===== src/rtl/clk_divider.sv =====
// clk_divider: integer clock divider producing a registered, glitch-free
// sample_clk with period CLK_COUNT vga_clk cycles (high for CLK_COUNT/2
// cycles, low for the remainder).
//
// Optional feature macro: CLK_DIVIDER_TICK_EN
//   When defined, adds sample_tick, a one-cycle strobe registered on the
//   same edge where sample_clk rises.
//
// Parameters:
//   CLK_COUNT  division ratio N, legal range 2..2**CNT_W
//   CNT_W      internal counter width
// Ports:
//   vga_clk      in   input clock, rising edge
//   reset        in   asynchronous, active-high reset
//   en           in   count enable; low freezes the divider
//   sample_tick  out  rise strobe (only with CLK_DIVIDER_TICK_EN)
//   sample_clk   out  divided output, registered
module clk_divider #(
   parameter int unsigned CLK_COUNT = 2,
   parameter int unsigned CNT_W     = 16
) (
   input  logic vga_clk,
   input  logic reset,
   input  logic en,
`ifdef CLK_DIVIDER_TICK_EN
   output logic sample_tick,
`endif
   output logic sample_clk
);

   localparam int unsigned HIGH = CLK_COUNT / 2;
   // Counter value on which the output rises (wrap) and on which it falls.
   localparam logic [CNT_W-1:0] LAST = CNT_W'(CLK_COUNT - 1);
   localparam logic [CNT_W-1:0] FALL = CNT_W'(HIGH - 1);

   // Reject ratios the counter cannot represent.
   if ((CLK_COUNT < 2) || (64'(CLK_COUNT) > (64'd1 << CNT_W))) begin : g_bad_cfg
      $error("clk_divider: CLK_COUNT out of range for CNT_W");
   end

   logic [CNT_W-1:0] cnt;
   logic             wrap_c;

   assign wrap_c = (cnt == LAST);

   // Phase counter and divided output; both freeze while en is low.
   // LAST and FALL never coincide because HIGH-1 < N-1 for N >= 2.
   always_ff @(posedge vga_clk or posedge reset) begin
      if (reset) begin
         cnt        <= '0;
         sample_clk <= 1'b0;
      end else if (en) begin
         cnt <= wrap_c ? '0 : cnt + CNT_W'(1);
         if (wrap_c) begin
            sample_clk <= 1'b1;
         end else if (cnt == FALL) begin
            sample_clk <= 1'b0;
         end
      end
   end

`ifdef CLK_DIVIDER_TICK_EN
   // Strobe on the enabled wrap edge only; cleared on any other edge.
   always_ff @(posedge vga_clk or posedge reset) begin
      if (reset) begin
         sample_tick <= 1'b0;
      end else begin
         sample_tick <= en & wrap_c;
      end
   end
`endif

endmodule


===== config.mk =====
export PLATFORM = asap7
export DESIGN_NAME = clk_divider
export DESIGN_NICKNAME = d
export VERILOG_FILES = /design/src/rtl/clk_divider.sv
export SDC_FILE = /design/constraint.sdc
export NUM_CORES = 1
export LEC_CHECK = 0
export ABC_CLOCK_PERIOD_IN_PS = 170
export CORE_UTILIZATION = 40
export CORNER = BC
export CTS_CLUSTER_DIAMETER = 40
export CTS_CLUSTER_SIZE = 16
export DETAILED_ROUTE_END_ITERATION = 12
export DONT_BUFFER_PORTS = 1
export PLACE_DENSITY = 0.57
export REMOVE_ABC_BUFFERS = 1
export SYNTH_ARGS = -nofsm -noshare
export SYNTH_HDL_FRONTEND = slang
export SYNTH_SLANG_ARGS = --single-unit

===== constraint.sdc =====
# times in ps, capacitances in fF
create_clock -name vga_clk -period 170 [get_ports vga_clk]
set_input_delay 17 -clock vga_clk [delete_from_list [all_inputs] [get_ports vga_clk]]
set_output_delay 17 -clock vga_clk [all_outputs]
set_load 1 [all_outputs]

* Word level (Yosys, flattened, before mapping)
Index checks and enable logic that the tools add are counted.
Word-level totals: flip-flop bits (word level) 17, ROM bits 0, bits in writable memories 0, logic and storage cells 10, input port bits 3, latch bits 0, output and inout port bits 1, memories 0
Cells by class: multiplexer cells 3, bitwise gates (word level) 0, shift operators 0, divide/modulo/power cells 0, add/sub/neg operators 1, $mul 0, order comparisons 0, reduce and logical (&&, ||, !) cells 3, eq/ne operators 1
Operators by type and width (count):
- adder 16 x 1 -> 16 bit, second input constant | 1
- equality test 16 x 1 -> 1 bit, second input constant | 1
- logical NOT 16 bit | 1
- two-way mux 16 bit | 1
- two-way mux 1 bit | 2
- AND reduction 2 bit | 1
- nonzero test 2 bit | 1

* Depth between registers and ports, before layout
Gate-level depths: netlist of run 1.
depth in word-level cells 3, mapped depth 5, mapped depth without buffers 4

* Worst setup path after synthesis of run 1
OpenSTA, ideal clock, no wires.
kind flip-flop to flip-flop, start point register cnt[7], end point register cnt[15], clock period less this slack 197.0 ps, library setup time 14.7 ps, cell stages (with the launch flop) 5, data arrival time 182.3 ps, path slack -27.0 ps, required time 155.3 ps, buffers on the path 0, cell sequence DFFASRHQNx1 > OR4x1 > OR5x1 > OR5x1 > XOR2x2
Between the ends: word-level cells in the longest chain between the ends 2, elaborated cells on any way between the ends 3, those cells by class add/sub: 1; eq/ne: 1; mux: 1
RTL lines:
- from (decl) | line 41 | logic [CNT_W-1:0] cnt;
- from (signal assigned) | line 53 | cnt <= wrap_c ? '0 : cnt + CNT_W'(1);
- adder 16 x 1 -> 16 bit or equality test 16 x 1 -> 1 bit (tied branches) | line 53, 44
- two-way mux 16 bit (*) | line 53
Every way passes the cells marked *; elsewhere a longest branch is shown, timed or not. A chain may end at the register's enable or synchronous reset.

* Final worst setup path of run 1
start point register cnt[10], end point register cnt[15]
The elaborated chain is that of the path after synthesis.

==> results of run 1 <==
kinds of logic after synthesis:
family,synth area share (%)
compound gates,3.65
xor+xnor,17.4
buf+inv,2.68
flops,53.8
other cells,0.365
simple gates,22.1
cells in the mapped netlist:
cell type                count  share of area (%)
AND2x2_ASAP7_75t_R           2                1.5
AND4x1_ASAP7_75t_R           4                3.4
AND5x1_ASAP7_75t_R           1               0.97
AO21x1_ASAP7_75t_R           1               0.73
AOI21x1_ASAP7_75t_R          1               0.97
BUFx2_ASAP7_75t_R            2                1.2
DFFASRHQNx1_ASAP7_75t_R     17                 54
INVx1_ASAP7_75t_R            4                1.5
NAND3x1_ASAP7_75t_R          1                1.3
NOR3x1_ASAP7_75t_R           1                1.3
OAI21x1_ASAP7_75t_R          2                1.9
OR2x2_ASAP7_75t_R            2                1.5
OR3x1_ASAP7_75t_R            8                5.8
OR4x1_ASAP7_75t_R            4                3.4
OR5x1_ASAP7_75t_R            3                2.9
TIEHIx1_ASAP7_75t_R          1               0.36
XNOR2x2_ASAP7_75t_R          1                1.3
XOR2x2_ASAP7_75t_R          12                 16
state kept, by name, summed over array words and instances (netlist names):
| name | cells |
|---|---|
| cnt | 16 |
| sample_clk | 1 |
where the power goes:
group	internal, mW	switching, mW	leakage (nW)
clock network	0.0634	0.0479	0.359
logic	0.149	0.100	6.05
registers	0.213	0.0402	2.04
path summary, 6_finish.rpt:
path	end	slack, ps	cells past startpoint
worst max-delay path	cnt[15]	-5	4
worst min-delay path	cnt[0]	3	2
worst max register to register	cnt[15]	-5	4
worst min register to register	sample_clk	40	1
max in group asynchronous	cnt[1]	148	2
min in group asynchronous	cnt[9]	4	2
area by class of cell:
cell class | count | area, sq um
flip-flops and latches | 17 | 6.44
well taps | 38 | 1.11
inverters | 4 | 0.175
multi-input cells | 43 | 5.18
repair buffers | 20 | 1.76
tie cells | 17 | 0.744
fillers | 157 | 11.8
clock buffers | 4 | 0.452
metal layers:
layer	global-route usage, %	part of all wire [%]	wire, microns	vias up
M1	-	-	-	294
M2	9.40	43	78	432
M3	8.57	49	88	11
M4	1.38	2.8	5	6
M5	2.59	4.4	8	0
M6	0	0	0	0
M7	0	0	0	-
metrics by stage:
step	util, %	std cells	setup WS (ps)	TNS [ps]
final	57.3	143	-4.99	-7.04
after global routing	57.3	143	-7.85	-16.5
after CTS	56.9	142	-5.35	-7.76
after detailed placement	53.9	133	-13.9	-24.2
after global placement	53.9	133	-12.5	-20.4
after floorplan	-	81	-27.1	-115
worst max-delay path: stages (launching register included):
cell	delay, ps
DFFASRHQNx1_ASAP7_75t_R	45
OR4x1_ASAP7_75t_R	30
OR5x1_ASAP7_75t_R	32
OR5x1_ASAP7_75t_R	32
XOR2x2_ASAP7_75t_R	25
repair_timing:
item,in CTS,in global routing
endpoints found under the hold margin,19,0
setup buffers,2,1
pin swaps,11,4
setup endpoints to repair,6,7
hold buffers,3,0
placed cells by master, fill, tap and decap left out, types with 2 or more instances in the layout:
| master | n |
|---|---|
| DFFASRHQNx1_ASAP7_75t_R | 17 |
| TIEHIx1_ASAP7_75t_R | 17 |
| BUFx3_ASAP7_75t_R | 16 |
| XOR2x2_ASAP7_75t_R | 12 |
| OR3x1_ASAP7_75t_R | 8 |
| BUFx2_ASAP7_75t_R | 6 |
| INVx1_ASAP7_75t_R | 4 |
| OR4x1_ASAP7_75t_R | 4 |
| AND4x1_ASAP7_75t_R | 4 |
| OR5x1_ASAP7_75t_R | 3 |
| OR2x2_ASAP7_75t_R | 2 |
| OAI21x1_ASAP7_75t_R | 2 |
| AND2x2_ASAP7_75t_R | 2 |
==> impl_metrics.xml, run 1 <==
<?xml version="1.0" encoding="UTF-8"?>
<metrics>
  <group name="grt">
    <metric name="grt_pass1_wl" unit="microns">315</metric>
    <metric name="grt_start_max_net_pins" unit="">18</metric>
    <metric name="grt_pass1_vias" unit="">734</metric>
    <metric name="grt_usage" unit="%">4.46</metric>
    <metric name="grt_overflow_total" unit="">0</metric>
  </group>
  <group name="sta">
    <metric name="whs" unit="ps">3.31</metric>
    <metric name="hold_vio_cnt_final" unit="">0</metric>
    <metric name="max_slew_margin" unit="%">68.9</metric>
    <metric name="setup_viol_count_final" unit="">2</metric>
    <metric name="measured_slew_at_the_worst_slew_check_pin" unit="ps">99.5</metric>
    <metric name="clock-skew-final" unit="ps">3.00</metric>
    <metric name="timing.fmax" unit="MHz">5710</metric>
    <metric name="setup_repair_after_global_routing_missed_its_margin" unit="">yes</metric>
    <metric name="layout_min_cycle_time" unit="ps">175</metric>
    <metric name="final-max-slew-violation-count" unit="">0</metric>
    <metric name="final_min_period_over_clock_period" unit="%">103</metric>
    <metric name="postLayoutSetupSlackWorst" unit="ps">-4.99</metric>
  </group>
  <group name="finish">
    <metric name="n_antenna_cell" unit="">0</metric>
    <metric name="final_net_count" unit="">109</metric>
    <metric name="final_layout_size_suffix_gt1_share" unit="%">39.0</metric>
    <metric name="area_growth" unit="%">32.4</metric>
    <metric name="fin_area" unit="sq um">15.9</metric>
  </group>
  <group name="die">
    <metric name="die_w" unit="microns">7.47</metric>
    <metric name="floorplan.die_area" unit="sq um">55.8</metric>
    <metric name="std_cell_rows" unit="">19</metric>
    <metric name="die_h" unit="microns">7.47</metric>
    <metric name="pin_count" unit="">4</metric>
    <metric name="fp.coreArea" unit="sq um">27.7</metric>
    <metric name="initial_utilization" unit="%">43.3</metric>
  </group>
  <group name="placement">
    <metric name="routabilityCongestion" unit="">0.458</metric>
    <metric name="placed_cell_area" unit="sq um">14.9</metric>
    <metric name="port_buffers" unit="">0</metric>
    <metric name="hpwlAfterDp" unit="microns">137</metric>
  </group>
  <group name="worst_setup_path">
    <metric name="critical_path_class" unit="">flip-flop to flip-flop</metric>
    <metric name="cp.arrival" unit="ps">196</metric>
    <metric name="worstPathMaxFanout" unit="">3</metric>
    <metric name="cp-start-kind" unit="">flip-flop</metric>
    <metric name="worst_ep_required_time" unit="ps">191</metric>
    <metric name="r2r-start" unit="">cnt[10]</metric>
    <metric name="setup.worst_path.end_class" unit="">flip-flop</metric>
    <metric name="cp-startpoint" unit="">cnt[10]</metric>
  </group>
  <group name="logic_synthesis">
    <metric name="portion_of_the_post_synthesis_area_used_by_sequential_elements" unit="%">53.8</metric>
    <metric name="netlist_area" unit="sq um">12.0</metric>
    <metric name="post_synth_inst_count" unit="">67</metric>
    <metric name="post_synth_num_cell_types" unit="">18</metric>
    <metric name="ys_warn_count" unit="">1</metric>
    <metric name="postSynthRegisterBits" unit="">17</metric>
    <metric name="synthesis.area_per_instance" unit="sq um">0.179</metric>
  </group>
  <group name="power_and_ir_drop">
    <metric name="p_per_area" unit="mW/mm^2">38700</metric>
    <metric name="total_leakage_power" unit="nW">8.45</metric>
    <metric name="total_power" unit="mW">0.614</metric>
    <metric name="irDropWorstVdd" unit="V">0.0203</metric>
  </group>
  <group name="worst_hold_path">
    <metric name="hold_path_class" unit="">primary input to flip-flop</metric>
    <metric name="hold_path.startpoint" unit="">en</metric>
  </group>
  <group name="clock_tree">
    <metric name="cts_inserted_buffers" unit="">3</metric>
    <metric name="clock-sinks" unit="">17</metric>
    <metric name="ctsHtreeMaxLevel" unit="">1</metric>
    <metric name="resized_after_cts" unit="">0</metric>
    <metric name="root_buffer_cell" unit="">BUFx2_ASAP7_75t_R</metric>
    <metric name="max-clock-path-buffers" unit="">2</metric>
    <metric name="tritoncts" unit="">built</metric>
    <metric name="cts.clk_slew.worst_paths" unit="ps">21</metric>
    <metric name="clkLatencyLatePin" unit="ps">33</metric>
  </group>
  <group name="drt">
    <metric name="drc" unit="">0</metric>
    <metric name="detail_route.first_pass.iterations" unit="">3</metric>
    <metric name="routed_wire_length_per_instance" unit="microns">1.27</metric>
    <metric name="routed-via-count" unit="">743</metric>
    <metric name="wl" unit="microns">181</metric>
    <metric name="drt.antenna.violating_nets" unit="">0</metric>
    <metric name="drt-initial-drc-count" unit="">14</metric>
    <metric name="route.detailed.vias_per_inst" unit="">5.20</metric>
  </group>
  <group name="run">
    <metric name="maxCapViolations" unit="">0</metric>
  </group>
  <group name="run_status">
    <metric name="failed_checks" unit="">negative setup slack</metric>
    <metric name="status" unit="">complete, but fails checks</metric>
  </group>
</metrics>
Note: power is estimated with default switching activity, not from simulation.
==> run 2: changes to the inputs <==
- ABC_CLOCK_PERIOD_IN_PS: 170 -> 210
- PLACE_DENSITY: 0.57 -> 0.55
- clock period: 170 -> 210 ps (I/O delays scaled with it)
==> impl_metrics.xml, run 2 (synthesis results as in run 1) <==
<?xml version="1.0" encoding="UTF-8"?>
<metrics>
  <group name="finish">
    <metric name="n_antenna_cell" unit="">0</metric>
    <metric name="number_of_flip_flops_in_the_largest_register" unit="">16</metric>
    <metric name="layout.cells.most_common_list" unit="">DFFASRHQNx1_ASAP7_75t_R (17), TIEHIx1_ASAP7_75t_R (17), XOR2x2_ASAP7_75t_R (12)</metric>
    <metric name="final_net_count" unit="">97</metric>
    <metric name="largestRegisters" unit="">cnt x16, sample_clk x1</metric>
    <metric name="area_growth" unit="%">21.9</metric>
    <metric name="final_layout_size_suffix_gt1_share" unit="%">31.2</metric>
    <metric name="registers.top_by_ff_count" unit="">cnt</metric>
  </group>
  <group name="clock_tree">
    <metric name="tritoncts" unit="">built</metric>
    <metric name="cts.clk_slew.worst_paths" unit="ps">22</metric>
    <metric name="clkLatencyLatePin" unit="ps">32</metric>
    <metric name="cts_inserted_buffers" unit="">3</metric>
    <metric name="max-clock-path-buffers" unit="">2</metric>
    <metric name="clock-sinks" unit="">17</metric>
    <metric name="resized_after_cts" unit="">0</metric>
    <metric name="ctsHtreeMaxLevel" unit="">1</metric>
    <metric name="root_buffer_cell" unit="">BUFx2_ASAP7_75t_R</metric>
  </group>
  <group name="die">
    <metric name="die_h" unit="microns">7.47</metric>
    <metric name="die_w" unit="microns">7.47</metric>
    <metric name="std_cell_rows" unit="">19</metric>
    <metric name="fp.coreArea" unit="sq um">27.7</metric>
    <metric name="initial_utilization" unit="%">43.3</metric>
    <metric name="pin_count" unit="">4</metric>
    <metric name="floorplan.die_area" unit="sq um">55.8</metric>
  </group>
  <group name="drt">
    <metric name="drt-initial-drc-count" unit="">10</metric>
    <metric name="routed-via-count" unit="">712</metric>
    <metric name="drt.antenna.violating_nets" unit="">0</metric>
    <metric name="dr_wl_m4" unit="microns">7</metric>
    <metric name="wl" unit="microns">173</metric>
    <metric name="route.detailed.vias_per_inst" unit="">5.44</metric>
    <metric name="m3RoutedLength" unit="microns">80</metric>
    <metric name="detail_route.first_pass.iterations" unit="">2</metric>
    <metric name="drc" unit="">0</metric>
    <metric name="route.layer.m2.wl" unit="microns">80</metric>
    <metric name="routed_wire_length_per_instance" unit="microns">1.32</metric>
  </group>
  <group name="power_and_ir_drop">
    <metric name="p_per_area" unit="mW/mm^2">29800</metric>
    <metric name="total_leakage_power" unit="nW">6.91</metric>
    <metric name="irDropWorstVdd" unit="V">0.0122</metric>
  </group>
  <group name="sta">
    <metric name="final-max-slew-violation-count" unit="">0</metric>
    <metric name="measured_slew_at_the_worst_slew_check_pin" unit="ps">102</metric>
    <metric name="max_slew_margin" unit="%">68.0</metric>
    <metric name="timing.fmax" unit="MHz">5060</metric>
    <metric name="setup_tns" unit="ps">0</metric>
    <metric name="postLayoutSetupSlackWorst" unit="ps">12.4</metric>
    <metric name="final_min_period_over_clock_period" unit="%">94.1</metric>
    <metric name="layout_min_cycle_time" unit="ps">198</metric>
    <metric name="setup_viol_count_final" unit="">0</metric>
    <metric name="clock-skew-final" unit="ps">2.46</metric>
    <metric name="hold_vio_cnt_final" unit="">0</metric>
    <metric name="setup_repair_after_global_routing_missed_its_margin" unit="">no</metric>
  </group>
  <group name="placement">
    <metric name="place_worst_setup_slack" unit="ps">18.1</metric>
    <metric name="port_buffers" unit="">0</metric>
    <metric name="hpwlAfterDp" unit="microns">126</metric>
    <metric name="routabilityCongestion" unit="">0.461</metric>
  </group>
  <group name="worst_hold_path">
    <metric name="hold_path_class" unit="">primary input to flip-flop</metric>
  </group>
  <group name="grt">
    <metric name="grt_pass1_vias" unit="">664</metric>
    <metric name="grt_start_max_net_pins" unit="">18</metric>
    <metric name="grt_usage" unit="%">4.01</metric>
    <metric name="grt_overflow_total" unit="">0</metric>
    <metric name="grt_pass1_wl" unit="microns">295</metric>
  </group>
  <group name="run_status">
    <metric name="status" unit="">finished, final reports clean</metric>
  </group>
  <group name="worst_setup_path">
    <metric name="worstSetupEndpoint" unit="">cnt[15]</metric>
    <metric name="rrSetupSlack" unit="ps">12</metric>
    <metric name="regToRegEndpoint" unit="">cnt[15]</metric>
    <metric name="worstPathMaxFanout" unit="">3</metric>
    <metric name="critical_path_class" unit="">flip-flop to flip-flop</metric>
    <metric name="cp-start-kind" unit="">flip-flop</metric>
    <metric name="setup.worst_path.end_class" unit="">flip-flop</metric>
    <metric name="r2r-start" unit="">cnt[10]</metric>
    <metric name="cp-startpoint" unit="">cnt[10]</metric>
    <metric name="cp.arrival" unit="ps">218</metric>
    <metric name="worst-r2r-cell-count" unit="">4</metric>
    <metric name="worst_ep_required_time" unit="ps">230</metric>
  </group>
  <group name="run">
    <metric name="maxCapViolations" unit="">0</metric>
  </group>
</metrics>
run 2: cell types whose count changed in the layout (fill, tap and decap cells not counted), sizes merged:
cell / before / now
BUF: 24 / 12
run 2: stage by stage:
step / utilization, % / instances / hold slack, ps / instance area [sq um] / power, mW
final: 52.7 / 131 / 4.57 / 14.6 / 0.435
after global routing: 52.7 / 131 / 4.46 / 14.6 / 0.449
after CTS: 52.7 / 131 / 4.14 / 14.6 / 0.438
after detailed placement: 51.2 / 125 / 25.3 / 14.2 / 0.376
after global placement: 51.2 / 125 / 25.0 / 14.2 / 0.373
after floorplan: - / 81 / 24.3 / 12.5 / 0.332
run 2: repair_timing:
item | 4_1_cts | 5_1_grt
hold endpoints to repair | 19 | 0
setup buffers | 0 | 0
hold buffers | 2 | 0
run 2: cell type report:
cell class | instances | area (sq um)
clock buffers | 4 | 0.292
fillers | 156 | 13.1
inverters | 4 | 0.175
multi-input cells | 43 | 5.18
flip-flops and latches | 17 | 6.44
well taps | 38 | 1.11
tie cells | 17 | 0.744
repair buffers | 8 | 0.671
run 2: worst max-delay path, cell delays in order, from the launching register on:
cell,delay (ps)
DFFASRHQNx1_ASAP7_75t_R,49
OR4x1_ASAP7_75t_R,34
OR5x1_ASAP7_75t_R,39
OR5x1_ASAP7_75t_R,36
XOR2x2_ASAP7_75t_R,25
run 2: how the worst min path moves through the flow:
| stage | start | end | cells after the start |
|---|---|---|---|
| floorplan | en | sample_clk | 2 |
| global placement | en | sample_clk | 2 |
| detailed placement | en | sample_clk | 2 |
| CTS | en | sample_clk | 3 |
| global route | en | sample_clk | 3 |
| finish | en | sample_clk | 3 |
run 2: layer usage:
metal	GRT usage, %	part of all wire (%)
M2	9.39	46
M3	7.30	46
M4	1.16	4.0
M5	1.92	2.9
M6	0	0
M7	0	0
run 2: power breakdown:
| part | leakage, nW | switching, mW | internal [mW] |
|---|---|---|---|
| logic | 4.70 | 0.0638 | 0.0929 |
| registers | 2.04 | 0.0431 | 0.172 |
| clock network | 0.174 | 0.0376 | 0.0255 |
| total | 6.91 | 0.145 | 0.291 |
==> run 3: changes to the inputs <==
- ABC_CLOCK_PERIOD_IN_PS: 210 -> 220
- clock period: 210 -> 220 ps (I/O delays scaled with it)
==> impl_metrics.xml, run 3 (synthesis results as in run 1) <==
<?xml version="1.0" encoding="UTF-8"?>
<metrics>
  <group name="run_status">
    <metric name="status" unit="">finished, final reports clean</metric>
  </group>
  <group name="finish">
    <metric name="post-route-util" unit="%">51.8</metric>
    <metric name="number_of_flip_flops_in_the_largest_register" unit="">16</metric>
    <metric name="largestRegisters" unit="">cnt x16, sample_clk x1</metric>
    <metric name="layout.cells.most_common_list" unit="">DFFASRHQNx1_ASAP7_75t_R (17), TIEHIx1_ASAP7_75t_R (17), XOR2x2_ASAP7_75t_R (12)</metric>
    <metric name="final.fill_count" unit="">152</metric>
    <metric name="area_growth" unit="%">19.7</metric>
    <metric name="register_area" unit="sq um">6.44</metric>
    <metric name="registers.top_by_ff_count" unit="">cnt</metric>
    <metric name="area_taken_by_multi_input_logic_gates" unit="sq um">5.18</metric>
    <metric name="n_antenna_cell" unit="">0</metric>
    <metric name="final_layout_size_suffix_gt1_share" unit="%">28.9</metric>
    <metric name="final_net_count" unit="">94</metric>
  </group>
  <group name="worst_setup_path">
    <metric name="cp-start-kind" unit="">flip-flop</metric>
    <metric name="setup.worst_path.end_class" unit="">flip-flop</metric>
    <metric name="worst_ep_required_time" unit="ps">240</metric>
    <metric name="cp_common_cell" unit="">OR5x1_ASAP7_75t_R</metric>
    <metric name="cp.arrival" unit="ps">221</metric>
    <metric name="critical_path_class" unit="">flip-flop to flip-flop</metric>
    <metric name="cp_top_family" unit="">simple AND/OR/NAND/NOR gates</metric>
    <metric name="cp_num_buf_inv" unit="">0</metric>
    <metric name="worstPathMaxFanout" unit="">4</metric>
    <metric name="crit_chain" unit="">OR4x1 -&gt; OR5x1 -&gt; OR5x1 -&gt; XOR2x2</metric>
    <metric name="cpPeakStageDelay" unit="ps">53</metric>
    <metric name="worst_path_max_delay_cell" unit="">DFFASRHQNx1_ASAP7_75t_R</metric>
  </group>
  <group name="clock_tree">
    <metric name="root_buffer_cell" unit="">BUFx2_ASAP7_75t_R</metric>
    <metric name="tritoncts" unit="">built</metric>
    <metric name="ctsHtreeMaxLevel" unit="">1</metric>
    <metric name="cts_inserted_buffers" unit="">3</metric>
    <metric name="clkLatencyLatePin" unit="ps">32</metric>
    <metric name="resized_after_cts" unit="">0</metric>
    <metric name="cts.clk_slew.worst_paths" unit="ps">21</metric>
    <metric name="max-clock-path-buffers" unit="">2</metric>
    <metric name="cts_setup_buffers" unit="">0</metric>
    <metric name="clock-sinks" unit="">17</metric>
  </group>
  <group name="drt">
    <metric name="drt.antenna.violating_nets" unit="">0</metric>
    <metric name="drt-initial-drc-count" unit="">25</metric>
    <metric name="detail_route.first_pass.iterations" unit="">2</metric>
    <metric name="route.detailed.vias_per_inst" unit="">5.52</metric>
    <metric name="routed_wire_length_per_instance" unit="microns">1.34</metric>
    <metric name="wl" unit="microns">172</metric>
    <metric name="routed-via-count" unit="">706</metric>
    <metric name="drc" unit="">0</metric>
  </group>
  <group name="die">
    <metric name="floorplan.die_area" unit="sq um">55.8</metric>
    <metric name="pin_count" unit="">4</metric>
    <metric name="fp.coreArea" unit="sq um">27.7</metric>
    <metric name="die_w" unit="microns">7.47</metric>
    <metric name="std_cell_rows" unit="">19</metric>
    <metric name="initial_utilization" unit="%">43.3</metric>
    <metric name="die_h" unit="microns">7.47</metric>
  </group>
  <group name="sta">
    <metric name="final-max-slew-violation-count" unit="">0</metric>
    <metric name="hold_vio_cnt_final" unit="">0</metric>
    <metric name="clock-skew-final" unit="ps">2.46</metric>
    <metric name="final_min_period_over_clock_period" unit="%">91.5</metric>
    <metric name="setup_repair_after_global_routing_missed_its_margin" unit="">no</metric>
    <metric name="setup_tns" unit="ps">0</metric>
    <metric name="whs" unit="ps">5.59</metric>
    <metric name="max_slew_margin" unit="%">67.8</metric>
    <metric name="setup_viol_count_final" unit="">0</metric>
    <metric name="layout_min_cycle_time" unit="ps">201</metric>
    <metric name="measured_slew_at_the_worst_slew_check_pin" unit="ps">103</metric>
    <metric name="timing.fmax" unit="MHz">4970</metric>
  </group>
  <group name="power_and_ir_drop">
    <metric name="irDropWorstVdd" unit="V">0.0113</metric>
    <metric name="p_per_area" unit="mW/mm^2">28200</metric>
    <metric name="total_leakage_power" unit="nW">6.63</metric>
  </group>
  <group name="grt">
    <metric name="grt_pass1_wl" unit="microns">290</metric>
    <metric name="grt_start_max_net_pins" unit="">18</metric>
    <metric name="grt_overflow_total" unit="">0</metric>
    <metric name="grt_pass1_vias" unit="">623</metric>
    <metric name="grt_usage" unit="%">3.91</metric>
  </group>
  <group name="placement">
    <metric name="port_buffers" unit="">0</metric>
    <metric name="routabilityCongestion" unit="">0.458</metric>
    <metric name="hpwlAfterDp" unit="microns">124</metric>
  </group>
  <group name="worst_hold_path">
    <metric name="hold_path_class" unit="">primary input to flip-flop</metric>
  </group>
  <group name="run">
    <metric name="maxCapViolations" unit="">0</metric>
  </group>
</metrics>
run 3: power breakdown:
group / switching, mW / leakage, nW / internal, mW
combinational: 0.0541 / 4.42 / 0.0802
sequential: 0.0464 / 2.04 / 0.165
clock: 0.0352 / 0.174 / 0.0243
run 3: final timing paths:
path,startpoint,endpoint,slack [ps],depth (start not counted)
setup / recovery,cnt[9],cnt[15],19,4
min in group asynchronous,reset,cnt[7],11,2
max in group asynchronous,reset,cnt[4],191,2
hold reg to reg,sample_clk,sample_clk,39,1
hold / removal,en,sample_clk,6,3
setup reg to reg,cnt[9],cnt[15],19,4
run 3: per-stage QoR:
step	setup slack, ps	instances	power [mW]	instance area (sq um)
after detailed placement	24.1	122	0.347	13.9
after global routing	16.4	128	0.417	14.3
after floorplan	22.9	81	0.317	12.5
final	18.8	128	0.405	14.3
after CTS	20.6	128	0.407	14.3
after global placement	27.0	122	0.345	13.9
run 3: timing repair:
item / in CTS / in global routing
endpoints found under the setup margin: 0 / 0
hold buffers: 2 / 0
endpoints found under the hold margin: 14 / 0
run 3: area by class of cell:
cell class                      instances  area share [%]
Inverter                                4            1.22
Sequential cell                        17            44.9
Tap cell                               38            7.72
Clock buffer                            4            2.03
Timing Repair Buffer                    5            2.85
Multi-Input combinational cell         43            36.1
Tie cell                               17            5.18
run 3: layer usage:
layer	track usage, %	part of all wire (%)	wire length, microns
M7	0	0	0
M6	0	0	0
M5	1.63	2.9	5
M4	1.16	2.9	5
M3	7.03	47	80
M2	9.48	47	80
run 3: worst register-to-register path: cells and delay by family (launching register included):
kind | cells | stage delay [ps]
simple gates | 3 | 110
flops | 1 | 53
xor+xnor | 1 | 25
